--- config.mk ---
export PLATFORM = asap7
export DESIGN_NAME = soc_cpu_mult_unit
export DESIGN_NICKNAME = d
export VERILOG_FILES = /design/src/rtl/soc_cpu_mult_pkg.sv /design/src/rtl/soc_cpu_mult_partial.sv /design/src/rtl/soc_cpu_mult_unit.sv
export SDC_FILE = /design/constraint.sdc
export NUM_CORES = 1
export LEC_CHECK = 0
export ABC_CLOCK_PERIOD_IN_PS = 770
export BUFFER_PORTS_ARGS = -buffer_cell BUFx2_ASAP7_75t_R
export CORE_UTILIZATION = 40
export CORNER = BC
export DETAILED_ROUTE_END_ITERATION = 16
export GPL_TIMING_DRIVEN = 0
export MAX_ROUTING_LAYER = M5
export PLACE_DENSITY_LB_ADDON = 0.2
export SLEW_MARGIN = 10
export SYNTH_ARGS = -nofsm -noshare
export SYNTH_HDL_FRONTEND = slang
export SYNTH_SLANG_ARGS = --single-unit
--- constraint.sdc ---
# times in ps, capacitances in fF
create_clock -name clk -period 770 [get_ports clk]
set_input_delay 115.5 -clock clk [delete_from_list [all_inputs] [get_ports clk]]
set_output_delay 115.5 -clock clk [all_outputs]
set_load 2 [all_outputs]
--- src/rtl/soc_cpu_mult_pkg.sv ---
// Shared definitions for the CPU multiply unit: op encoding and pipeline depth.
package soc_cpu_mult_pkg;

    typedef enum logic [1:0] {
        OP_MUL    = 2'd0,
        OP_MULXSS = 2'd1,
        OP_MULXSU = 2'd2,
        OP_MULXUU = 2'd3
    } mult_op_e;

    localparam int MULT_LATENCY = 2;

endpackage

--- src/rtl/soc_cpu_mult_partial.sv ---
// Unsigned HALF_W x HALF_W multiplier; the product register loads only when en is high.
module soc_cpu_mult_partial #(
    parameter int HALF_W = 16
) (
    input  logic                  clk,
    input  logic                  en,
    input  logic [HALF_W-1:0]     a,
    input  logic [HALF_W-1:0]     b,
    output logic [2*HALF_W-1:0]   p
);

    always_ff @(posedge clk) begin
        if (en) begin
            p <= {{HALF_W{1'b0}}, a} * {{HALF_W{1'b0}}, b};
        end
    end

endmodule

--- src/rtl/soc_cpu_mult_unit.sv ---
// Two-stage pipelined multiplier (MUL / MULX high words) with a global stall.
// High-word ops are built only when SOC_CPU_MULT_UNIT_HI_EN is defined; otherwise ops 1-3 flag out_err.
module soc_cpu_mult_unit
    import soc_cpu_mult_pkg::*;
#(
    parameter int DATA_W = 32,
    parameter int TAG_W  = 5
) (
    input  logic              clk,
    input  logic              reset,
    input  logic              in_valid,
    output logic              in_ready,
    input  logic [1:0]        in_op,
    input  logic [DATA_W-1:0] in_src1,
    input  logic [DATA_W-1:0] in_src2,
    input  logic [TAG_W-1:0]  in_tag,
    output logic              out_valid,
    input  logic              out_ready,
    output logic [DATA_W-1:0] out_result,
    output logic [TAG_W-1:0]  out_tag,
    output logic              out_err
);

    localparam int H = DATA_W / 2;

    logic                advance;
    logic                take;
    logic                s1_valid;
    mult_op_e            s1_op;
    logic [TAG_W-1:0]    s1_tag;
    logic [DATA_W-1:0]   pp_ll;
    logic [DATA_W-1:0]   pp_lh;
    logic [DATA_W-1:0]   pp_hl;
    logic [DATA_W-1:0]   pp_hh;
    logic [DATA_W:0]     cross_sum;
    logic [2*DATA_W-1:0] prod_raw;
    logic [DATA_W-1:0]   sel_word;
    logic                s2_valid;
    logic [DATA_W-1:0]   s2_result;
    logic [TAG_W-1:0]    s2_tag;

    assign advance  = ~s2_valid | out_ready;
    assign in_ready = advance & ~reset;
    assign take     = in_valid & in_ready;

    soc_cpu_mult_partial #(.HALF_W(H)) u_pp_ll (
        .clk(clk), .en(advance), .a(in_src1[H-1:0]), .b(in_src2[H-1:0]), .p(pp_ll)
    );
    soc_cpu_mult_partial #(.HALF_W(H)) u_pp_lh (
        .clk(clk), .en(advance), .a(in_src1[H-1:0]), .b(in_src2[DATA_W-1:H]), .p(pp_lh)
    );
    soc_cpu_mult_partial #(.HALF_W(H)) u_pp_hl (
        .clk(clk), .en(advance), .a(in_src1[DATA_W-1:H]), .b(in_src2[H-1:0]), .p(pp_hl)
    );
    soc_cpu_mult_partial #(.HALF_W(H)) u_pp_hh (
        .clk(clk), .en(advance), .a(in_src1[DATA_W-1:H]), .b(in_src2[DATA_W-1:H]), .p(pp_hh)
    );

    always_ff @(posedge clk) begin
        if (reset) begin
            s1_valid <= 1'b0;
        end else if (advance) begin
            s1_valid <= take;
        end
    end

    always_ff @(posedge clk) begin
        if (advance) begin
            s1_op  <= mult_op_e'(in_op);
            s1_tag <= in_tag;
        end
    end

    assign cross_sum = {1'b0, pp_lh} + {1'b0, pp_hl};
    assign prod_raw  = {pp_hh, pp_ll} + {{(H-1){1'b0}}, cross_sum, {H{1'b0}}};

`ifdef SOC_CPU_MULT_UNIT_HI_EN
    logic                a_neg;
    logic                b_neg;
    logic [DATA_W-1:0]   corr_in;
    logic [DATA_W-1:0]   s1_corr;
    logic [2*DATA_W-1:0] prod;

    // Signed product = unsigned product - 2^W * (neg(a) ? b : 0) - 2^W * (neg(b) ? a : 0).
    always_comb begin
        a_neg   = in_src1[DATA_W-1] &
                  ((mult_op_e'(in_op) == OP_MULXSS) | (mult_op_e'(in_op) == OP_MULXSU));
        b_neg   = in_src2[DATA_W-1] & (mult_op_e'(in_op) == OP_MULXSS);
        corr_in = (a_neg ? in_src2 : '0) + (b_neg ? in_src1 : '0);
    end

    always_ff @(posedge clk) begin
        if (advance) begin
            s1_corr <= corr_in;
        end
    end

    assign prod     = prod_raw - {s1_corr, {DATA_W{1'b0}}};
    assign sel_word = (s1_op == OP_MUL) ? prod[DATA_W-1:0] : prod[2*DATA_W-1:DATA_W];
    assign out_err  = 1'b0;
`else
    logic s2_err;
    logic unused_hi;

    assign sel_word  = prod_raw[DATA_W-1:0];
    assign unused_hi = ^prod_raw[2*DATA_W-1:DATA_W];

    always_ff @(posedge clk) begin
        if (reset) begin
            s2_err <= 1'b0;
        end else if (advance) begin
            s2_err <= (s1_op != OP_MUL);
        end
    end

    assign out_err = s2_err;
`endif

    always_ff @(posedge clk) begin
        if (reset) begin
            s2_valid  <= 1'b0;
            s2_result <= '0;
            s2_tag    <= '0;
        end else if (advance) begin
            s2_valid  <= s1_valid;
            s2_result <= sel_word;
            s2_tag    <= s1_tag;
        end
    end

    assign out_valid  = s2_valid;
    assign out_result = s2_result;
    assign out_tag    = s2_tag;

endmodule

==> Word-level counts from Yosys, hierarchy flattened <==
Index checks and enable logic that the tools add are counted.
{ "totals": {"reg_bits": 111, "input_bits": 75, "out_inout_bits": 40, "word_cells": 21} }
{ "op_classes": {"add_sub_neg": 2, "n_mul": 3, "bitwise": 5, "n_reduce_logical": 1} }
{ "op_table": {"columns": ["operator", "n"], "rows": [
  ["32-bit adder", 1],
  ["16-bit by 16-bit multiplier with 16-bit output", 2],
  ["16-bit by 16-bit multiplier with 32-bit output", 1],
  ["16-bit adder", 1],
  ["1-bit bitwise AND", 2],
  ["1-bit inverter", 2],
  ["2-bit nonzero test", 1],
  ["1-bit bitwise OR", 1]
]} }

==> Longest topological paths before layout <==
Gate-level depths: netlist of the first run.
{ "logic_depth": {"ltp_word": 4, "ltp_mapped": 28, "depth_no_buf": 26} }

==> By module <==
From an unflattened synthesis of the first run, not the netlist that was laid out.
{ "unflattened": {"cells_unflattened": 4369, "area_unflattened_um2": 477.510} }
{ "by_module_without_submodules": {"columns": ["module", "n_inst", "cells_per_inst", "area_per_inst_um2", "seq_area_each_um2"], "rows": [
  ["soc_cpu_mult_partial (u_pp_lh ...)", 2, 1297, 139.793, 9.331],
  ["soc_cpu_mult_partial (u_pp_hl)", 1, 1275, 137.198, 9.331],
  ["soc_cpu_mult_unit", 1, 500, 60.726, 13.705]
]} }

==> Worst setup path before layout of the first run <==
OpenSTA, ideal clock, no wires.
{ "synth_timing": {"path_type": "input -> register", "start": "in in_src2[2]", "end": "reg u_pp_ll.p[28]", "setup_ps": 14.9, "arrival_ps": 705.5, "required_ps": 755.1, "setup_slack_ps": 49.6, "stages": 24, "n_path_buf": 3, "path_cell_list": "BUFx2 -> BUFx2 -> BUFx2 -> AND2x2 -> FAx1 -> INVx1 -> FAx1 -> INVx1 -> FAx1 -> INVx1 -> FAx1 -> INVx1 -> FAx1 -> INVx1 -> FAx1 -> XOR2x2 -> AND4x1 -> AND2x2 -> AOI211x1 -> OAI21x1 -> AO32x1 -> AO221x2 -> AND5x1 -> OR3x2"} }
{ "synth_between": {"elab_chain_len": 1} }
{ "synth_lines": {"columns": ["item", "line_no", "rtl"], "rows": [
  ["start, declared", "soc_cpu_mult_unit.sv:15", "input logic [DATA_W-1:0] in_src2,"],
  ["16-bit by 16-bit multiplier with 32-bit output", "soc_cpu_mult_partial.sv:14", "p <= {{HALF_W{1'b0}}, a} * {{HALF_W{1'b0}}, b};"],
  ["end signal, assigned", "soc_cpu_mult_partial.sv:14", null],
  ["end, declared", "soc_cpu_mult_partial.sv:9", "output logic [2*HALF_W-1:0] p"]
]} }
No other way between the ends.
A chain may end at the register's enable or synchronous reset.

==> Worst setup path in the final report of the first run <==
{ "layout_timing": {"start": "in in_src1[0]", "end": "reg u_pp_ll.p[28]"} }
{ "layout_between": {"elab_chain_len": 1} }
{ "layout_lines": {"columns": ["item", "line_no", "rtl"], "rows": [
  ["start, declared", "soc_cpu_mult_unit.sv:14", "input logic [DATA_W-1:0] in_src1,"],
  ["16-bit by 16-bit multiplier with 32-bit output", "soc_cpu_mult_partial.sv:14", null]
]} }
No other way between the ends.

==> flow_metrics.tcl, run 1 <==
set metrics [dict create \
    avgSynthCellArea_um2 0.114 \
    syn_area_um2 302 \
    fin_crit_ps 738 \
    core_area_um2 748 \
    hold_path_class "flip-flop to flip-flop" \
    cpMaxStageDelayCell "FAx1" \
    synth_seq_cells 111 \
    worstSkewPairLatency_ps 44 \
    synth_fp_nets 3100 \
    setup_viol 0 \
    num_antenna_cells 0 \
    grt_start_max_net_pins 17 \
    slew_headroom_pct 60.9 \
    fin_util_pct 42.8 \
    track_usage_pct 13.4 \
    reg2reg_depth 24 \
    yosysUniqueCellTypes 41 \
    clock-sinks 111 \
    post-route-period-util_pct 95.8 \
    grt_pass1_wl_um 11100 \
    r2r-start "u_pp_hl.p[0]$_DFFE_PP_" \
    fmax_ghz 1.36 \
    status "complete, no violations" \
    post-dp-hpwl_um 6250 \
    worstPathRequired_ps 805 \
    hold_violations 0 \
    holdPathEnd "out_valid$_SDFFE_PP0P_" \
    clock_path_buffers 2 \
    worst_pin_slew_ps 125 \
    final_common_cell "INVx1" \
    root_buffer "BUFx8" \
    arrival_ps 772 \
    rows 101 \
    end_kind "flip-flop" \
    wl_m2_um 2970 \
    ioPinCount 115 \
    cp_common_cell "FAx1" \
    wl_um 7210 \
    overflow 0 \
    die-area_um2 868 \
    syn2layout_area_growth_pct 6.11 \
    dr_wl_m4_um 648 \
    fin_skew_ps 3.98 \
    whs_path_depth 1 \
    dieHeight_um 29.5 \
    dr.pass1.iters 4 \
    r2r-end "out_result[31]$_SDFFE_PP0P_" \
    clk_pin_slew_ps 15 \
    h-tree-depth 3 \
    m3_length_um 3460 \
    die_x_um 29.5 \
    drv_cap 0 \
    cts_hold_repair.buffers 0 \
    portBuffers 100 \
    netlist_instances 2657 \
    cp_max_fo 19 \
    seq_area_frac_synth_pct 10.7 \
    via_count 20300 \
    start_util_pct 40.3 \
    cts_tree "built" \
    regToRegSetupSlack_ps 183 \
    first_iter_violations 455 \
    cts_buffers 9 \
    routed_via_density 6.70 \
    nNetsFinal 3222 \
    slew_viol_final 0 \
    crit_type "primary input to flip-flop" \
    crit_path_max_incr_delay_ps 46 \
    place.gp.congestion 0.680 \
    drc 0 \
    drive_above_1_share_pct 47.4 \
    n_fill_cell 3898 \
    grt_pass1_vias 19400 \
    wl_per_cell_um 2.38 \
    min_from "s1_valid$_SDFFE_PP0P_" \
    grt_setup_unrepaired "no" \
    yosysWarnings 1 \
    final_cell_mix "607 x INVx1, 543 x AND2x2, 368 x FAx1, 227 x BUFx2, 212 x XNOR2x2" \
    start_kind "primary input" \
    drtAntennaViolNets 0 \
]
## synthesized netlist by cell type, drive strengths merged
master | number | area [um2]
AO221 | 3 | 0.452
OA222 | 1 | 0.175
OAI22 | 4 | 0.583
AO31 | 1 | 0.233
OA211 | 40 | 4.67
OR4 | 2 | 0.204
OA22 | 4 | 0.583
AOI221 | 1 | 0.204
NAND2 | 123 | 10.8
AND3 | 37 | 3.24
NAND3 | 1 | 0.160
FA | 368 | 75.1
AOI22 | 1 | 0.146
OR3 | 17 | 1.50
INV | 607 | 26.6
XNOR2 | 221 | 35.6
NOR2 | 78 | 6.82
DFFHQN | 111 | 32.4
AOI211 | 5 | 0.875
OA21 | 38 | 3.88
NOR3 | 3 | 0.612
AO211 | 1 | 0.233
XOR2 | 102 | 16.4
AOI21 | 15 | 1.75
AO32 | 5 | 0.598
OR2 | 30 | 2.62
AND5 | 2 | 0.233
BUF | 137 | 10.1
OAI21 | 5 | 0.583
MAJ | 80 | 10.5
AND4 | 8 | 0.816
AND2 | 543 | 47.5
AO22 | 2 | 0.262
AO21 | 61 | 5.34
## what timing repair did
| action | in CTS | in global routing |
|---|---|---|
| pin swaps | 3 | 5 |
| hold endpoints to repair | 0 | 0 |
| gates resized for setup | 0 | 0 |
| endpoints found under the setup margin | 3 | 4 |
| setup buffers | 5 | 10 |
## how the worst max path moves through the flow
| stage | startpoint | end | slack (ps) | cells past startpoint |
|---|---|---|---|---|
| floorplan | in_src2[2] | u_pp_ll.p[28]$_DFFE_PP_ | 50 | 24 |
| global placement | in_src1[1] | u_pp_ll.p[28]$_DFFE_PP_ | -65 | 25 |
| detailed placement | in_src1[0] | u_pp_ll.p[28]$_DFFE_PP_ | -67 | 25 |
| CTS | in_src1[2] | u_pp_ll.p[28]$_DFFE_PP_ | 2 | 24 |
| global route | in_src1[0] | u_pp_ll.p[28]$_DFFE_PP_ | 2 | 25 |
| finish | in_src1[0] | u_pp_ll.p[28]$_DFFE_PP_ | 32 | 25 |
## per-layer routing
layer / vias up / global-route usage, % / share of wire [%]
M1: 7162 / - / -
M2: 11900 / 26.2 / 41
M3: 1164 / 20.7 / 48
M4: 99 / 1.95 / 9.0
M5: 0 / 1.40 / 2.0
M6: 0 / - / 0
M7: - / - / 0
## worst max-delay path: cells and delay by family
family	cells	cell delay, ps
buffers and inverters	9	176
AND/OR/NAND/NOR	5	125
AO/OA/AOI/OAI	4	86
adder cells (fa/ha/maj)	6	207
XOR/XNOR	1	30
## sequential cells by signal (all words and copies together), names as in the netlist
signal,cells
out_result,32
u_pp_ll.p,32
s1_tag,5
s1_valid,1
out_err,1
out_tag,5
s1_op,2
out_valid,1
u_pp_hl.p,16
u_pp_lh.p,16
## kinds of logic (layout without fill, tap and decap cells)
family	Yosys count	count (layout)	share of synthesized area (%)
AOI/OAI and AO/OA	187	187	6.82
xor gates and xnor gates	323	323	17.2
adders and majority gates	448	448	28.4
buffers and inverters	744	870	12.2
DFF	111	111	10.7
and+or+nand+nor	844	844	24.7
## final cells by class
class | count | area (um2) | area share [%]
Clock buffer | 14 | 2.55 | 0.797
Clock inverter | 1 | 0.0729 | 0.0228
Inverter | 607 | 26.6 | 8.30
Tap cell | 253 | 7.38 | 2.31
Buffer | 133 | 9.83 | 3.07
Timing Repair Buffer | 115 | 8.72 | 2.72
Sequential cell | 111 | 32.4 | 10.1
Multi-Input combinational cell | 1802 | 233 | 72.7
## metrics by stage
step / setup TNS [ps] / setup slack (ps) / hold WS (ps) / cell area, um2 / std cells
global placement: -315 / -65.1 / 37.5 / 316 / 3010
CTS: 0 / 2.44 / 38.1 / 319 / 3030
finish: 0 / 32.5 / 38.1 / 320 / 3036
detailed placement: -340 / -66.9 / 38.0 / 316 / 3010
floorplan: 0 / 49.6 / 36.4 / 302 / 2657
global route: 0 / 1.87 / 39.8 / 320 / 3036
Power of run 1 is left out: the tool's default activity adds up to more than one toggle a clock period on the data nets, which glitch-free logic cannot reach.
==> run 2, diff against run 1 <==
--- a/config.mk
+++ b/config.mk
@@ -13,6 +13,7 @@
 export GPL_TIMING_DRIVEN = 0
 export MAX_ROUTING_LAYER = M5
 export PLACE_DENSITY_LB_ADDON = 0.2
+export REMOVE_ABC_BUFFERS = 1
 export SLEW_MARGIN = 10
 export SYNTH_ARGS = -nofsm -noshare
 export SYNTH_HDL_FRONTEND = slang
==> flow_metrics.tcl, run 2 (synthesis results as in run 1) <==
set metrics [dict create \
    status "complete, no violations" \
    dieHeight_um 29.5 \
    first_iter_violations 383 \
    core_area_um2 748 \
    drive_above_1_share_pct 44.9 \
    clk_pin_slew_ps 15 \
    die-area_um2 868 \
    min_from "s1_valid$_SDFFE_PP0P_" \
    worstSkewPairLatency_ps 45 \
    end_kind "flip-flop" \
    slew_headroom_pct 44.4 \
    grt_start_max_net_pins 62 \
    grt_pass1_wl_um 9770 \
    start_kind "primary input" \
    slew_viol_final 0 \
    grt_pass1_vias 19000 \
    crit_buf_inv 6 \
    dr.pass1.iters 4 \
    cts_buffers 9 \
    drv_cap 0 \
    worst_pin_slew_ps 178 \
    setup_viol 0 \
    h-tree-depth 3 \
    hold_path_class "flip-flop to flip-flop" \
    grt_setup_unrepaired "no" \
    crit_chain "BUFx2 > AND2x2 > FAx1 > INVx1 > FAx1 > INVx1 > FAx1 > INVx1 > FAx1 > INVx1 > FAx1 > INVx1 > FAx1 > XOR2x2 > AO32x1 > OA21x2 > AOI21x1 > NAND3x1 > AO32x1 > AO221x2 > AND5x1 > OR3x2" \
    crit_path_max_incr_delay_ps 85 \
    fin_skew_ps 3.69 \
    cts_hold_repair.buffers 0 \
    tns_ps 0 \
    rows 101 \
    whs_path_depth 1 \
    holdPathEnd "out_valid$_SDFFE_PP0P_" \
    hold_violations 0 \
    die_x_um 29.5 \
    clock-sinks 111 \
    n_fill_cell 3935 \
    root_buffer "BUFx8" \
    clock_path_buffers 2 \
    fmax_ghz 1.39 \
    arrival_ps 756 \
    regToRegSetupSlack_ps 169 \
    timing.hold.ws_ps 37.8 \
    drtAntennaViolNets 0 \
    overflow 0 \
    routed_via_density 6.51 \
    start_util_pct 40.3 \
    cts_setup_buffers 0 \
    track_usage_pct 11.3 \
    cp_common_cell "FAx1" \
    final_common_cell "INVx1" \
    m3_length_um 3070 \
    portBuffers 114 \
    final_cell_mix "607 x INVx1, 543 x AND2x2, 368 x FAx1, 212 x XNOR2x2, 123 x NAND2x1" \
    post-dp-hpwl_um 4750 \
    wl_um 5980 \
    reg2reg_depth 24 \
    cp_top_family "adder cells" \
    crit_type "primary input to flip-flop" \
    cts_tree "built" \
    r2r-start "u_pp_lh.p[0]$_DFFE_PP_" \
    via_count 18900 \
    nNetsFinal 3092 \
    worstPathRequired_ps 806 \
    syn2layout_area_growth_pct 3.38 \
    dr_wl_m4_um 352 \
    num_antenna_cells 0 \
    cts.repair.resized 0 \
    r2r-end "out_result[31]$_SDFFE_PP0P_" \
    wl_m2_um 2470 \
    place.gp.congestion 0.622 \
    fin_crit_ps 720 \
    wl_per_cell_um 2.06 \
    post-route-period-util_pct 93.5 \
    cpMaxStageDelayCell "FAx1" \
    ioPinCount 115 \
    drc 0 \
    cp_max_fo 32 \
]
## run 2: layout make-up
class                           count  area (um2)  share of cell area (%)
Clock buffer                       12        2.36                   0.758
Timing Repair Buffer              118        9.59                    3.08
Sequential cell                   111        32.4                    10.4
Tap cell                          253        7.38                    2.37
Multi-Input combinational cell   1802         233                    74.6
Clock inverter                      4       0.889                   0.285
Inverter                          607        26.6                    8.51
## run 2: metal layers
metal,global-route usage [%],vias to the layer above,share of wire (%)
M3,18.5,738,51
M2,21.7,11200,41
M6,-,0,0
M7,-,-,0
M1,-,6897,-
M5,0.957,0,1.3
M4,0.879,67,5.9
## run 2: metrics by stage
step / cells / cell area (um2) / setup WS [ps] / utilization (%)
final: 2907 / 312 / 50.0 / 41.7
after global routing: 2907 / 312 / 25.7 / 41.7
after CTS: 2907 / 312 / 58.8 / 41.7
after detailed placement: 2891 / 309 / 5.53 / 41.2
after global placement: 2887 / 307 / 9.28 / 41.1
after floorplan: 2520 / 291 / 118 / -
## run 2: how the worst max path moves through the flow
stage,from,end,depth (start not counted)
floorplan,in_src1[14],u_pp_ll.p[28]$_DFFE_PP_,21
global placement,in_src1[0],u_pp_ll.p[28]$_DFFE_PP_,21
detailed placement,in_src1[0],u_pp_ll.p[28]$_DFFE_PP_,22
CTS,in_src2[4],u_pp_ll.p[28]$_DFFE_PP_,22
global route,in_src2[2],u_pp_ll.p[28]$_DFFE_PP_,22
finish,in_src2[4],u_pp_ll.p[28]$_DFFE_PP_,22
Power of run 2 is left out for the same reason.
==> run 3, diff against run 2 <==
--- a/config.mk
+++ b/config.mk
@@ -7,7 +7,7 @@
 export LEC_CHECK = 0
 export ABC_CLOCK_PERIOD_IN_PS = 770
 export BUFFER_PORTS_ARGS = -buffer_cell BUFx2_ASAP7_75t_R
-export CORE_UTILIZATION = 40
+export CORE_UTILIZATION = 60
 export CORNER = BC
 export DETAILED_ROUTE_END_ITERATION = 16
 export GPL_TIMING_DRIVEN = 0
==> flow_metrics.tcl, run 3 (synthesis results as in run 1) <==
set metrics [dict create \
    cp_top_family "adder cells" \
    cellLeakagePower_nw 238 \
    cp_common_cell "FAx1" \
    pwr-share-comb_pct 88.1 \
    portBuffers 114 \
    rows 82 \
    overflow 0 \
    fmax_ghz 1.40 \
    slew_viol_final 0 \
    syn2layout_area_growth_pct 2.41 \
    worstPathRequired_ps 806 \
    fin_crit_ps 714 \
    drtAntennaViolNets 0 \
    p_int_w 0.00346 \
    power.share.clock_pct 2.7 \
    final_area_um2 309 \
    hold_violations 0 \
    cts_hold_repair.buffers 0 \
    power_density_nw_per_um2 19300 \
    vdd_ir_drop_max_v 0.0129 \
    ioPinCount 115 \
    grt_setup_unrepaired "no" \
    m3_length_um 2910 \
    dieHeight_um 24.4 \
    core_area_um2 495 \
    grt_pass1_vias 19100 \
    hold_path_class "flip-flop to flip-flop" \
    swShare_pct 41.9 \
    clk_pin_slew_ps 15 \
    multi_input_area_um2 233 \
    worstSkewPairLatency_ps 44 \
    drc 0 \
    clock_path_buffers 2 \
    num_antenna_cells 0 \
    start_kind "primary input" \
    wl_m2_um 1890 \
    post-route-period-util_pct 92.7 \
    end_kind "flip-flop" \
    first_iter_violations 503 \
    cts_buffers 9 \
    stdcell_count 2818 \
    die_x_um 24.4 \
    cts.repair.resized 0 \
    post-dp-hpwl_um 4440 \
    dr_wl_m4_um 634 \
    grt_start_max_net_pins 68 \
    dr.pass1.iters 4 \
    worst_pin_slew_ps 165 \
    cp_max_fo 35 \
    setup_viol 0 \
    power_w 0.00597 \
    grt_use_m2_pct 27.3 \
    track_usage_pct 15.4 \
    use_m4_pct 2.53 \
    crit_type "primary input to flip-flop" \
    place.gp.congestion 0.636 \
    arrival_ps 750 \
    drive_above_1_share_pct 44.9 \
    slew_headroom_pct 48.6 \
    crit_buf_inv 6 \
    final_common_cell "INVx1" \
    cts_tree "built" \
    cts_setup_buffers 0 \
    status "complete, no violations" \
    p_seq_share_pct 9.2 \
    crit_chain "BUFx2 > AND2x2 > FAx1 > INVx1 > FAx1 > INVx1 > FAx1 > INVx1 > FAx1 > INVx1 > FAx1 > INVx1 > FAx1 > XOR2x2 > AO32x1 > OA21x2 > AOI21x1 > NAND3x1 > AO32x1 > AO221x2 > AND5x1 > OR3x2" \
    regArea_um2 32.4 \
    wl_um 5540 \
    root_buffer "BUFx8" \
    die-area_um2 596 \
    busiest_layer "M2" \
    h-tree-depth 3 \
    wl_per_cell_um 1.97 \
    routed_via_density 6.81 \
    grt_util_m3_pct 25.7 \
    switching_power_w 0.00250 \
    placed_area_um2 306 \
    final_cell_mix "607 x INVx1, 543 x AND2x2, 368 x FAx1, 212 x XNOR2x2, 123 x NAND2x1" \
    nNetsFinal 3092 \
    grt_pass1_wl_um 9210 \
    clock-sinks 111 \
    via_count 19200 \
    fin_skew_ps 2.67 \
    drv_cap 0 \
    tns_ps 0 \
    start_util_pct 60.9 \
    cpMaxStageDelayCell "FAx1" \
    crit_path_max_incr_delay_ps 91 \
    dp_cells 2802 \
    n_fill_cell 2675 \
]
==> run 3: changes by cell type in the layout (fill, tap and decap cells not counted) <==
cell	previous run	this run
INVx6	0	3
CKINVDCx5p33	1	0
BUFx12	1	0
BUFx4f	1	0
==> run 3: stage by stage <==
| step | util [%] | hold WS, ps | setup WS (ps) |
|---|---|---|---|
| finish | 62.4 | 37.6 | 56.0 |
| detailed placement | 61.8 | 38.1 | 11.0 |
| global route | 62.4 | 39.4 | 33.0 |
| CTS | 62.4 | 38.3 | 61.8 |
| global placement | 61.5 | 37.7 | 13.7 |
| floorplan | - | 36.4 | 118 |
==> run 3: power groups by stage <==
stage,sequential (W),combinational (W),clock (W)
after floorplan,0.000550,0.00479,0
after global placement,0.000554,0.00525,0
after detailed placement,0.000556,0.00530,0
after CTS,0.000549,0.00530,0.000164
after global routing,0.000552,0.00551,0.000170
final,0.000548,0.00526,0.000162
==> run 3: layout make-up <==
| cell class | count | share of cell area [%] |
|---|---|---|
| Clock inverter | 6 | 0.297 |
| Inverter | 607 | 8.60 |
| Tap cell | 164 | 1.55 |
| Multi-Input combinational cell | 1802 | 75.3 |
| Clock buffer | 10 | 0.651 |
| Timing Repair Buffer | 118 | 3.11 |
| Sequential cell | 111 | 10.5 |
==> run 3: worst paths after layout <==
check	to	cells after the start	slack (ps)	from
setup / recovery	u_pp_ll.p[28]$_DFFE_PP_	22	56	in_src2[1]
hold / removal	out_valid$_SDFFE_PP0P_	1	38	s1_valid$_SDFFE_PP0P_
setup reg to reg	out_result[31]$_SDFFE_PP0P_	24	171	u_pp_lh.p[0]$_DFFE_PP_
hold reg to reg	out_valid$_SDFFE_PP0P_	1	38	s1_valid$_SDFFE_PP0P_
==> run 3: routing by layer <==
layer  vias to the layer above  part of all wire, %
M3                        1109                   53
M4                          96                   11
M7                           -                    0
M5                           0                  1.8
M2                       11100                   34
M6                           0                    0
M1                        6893                    -
Note: power is estimated with default switching activity, not from simulation.
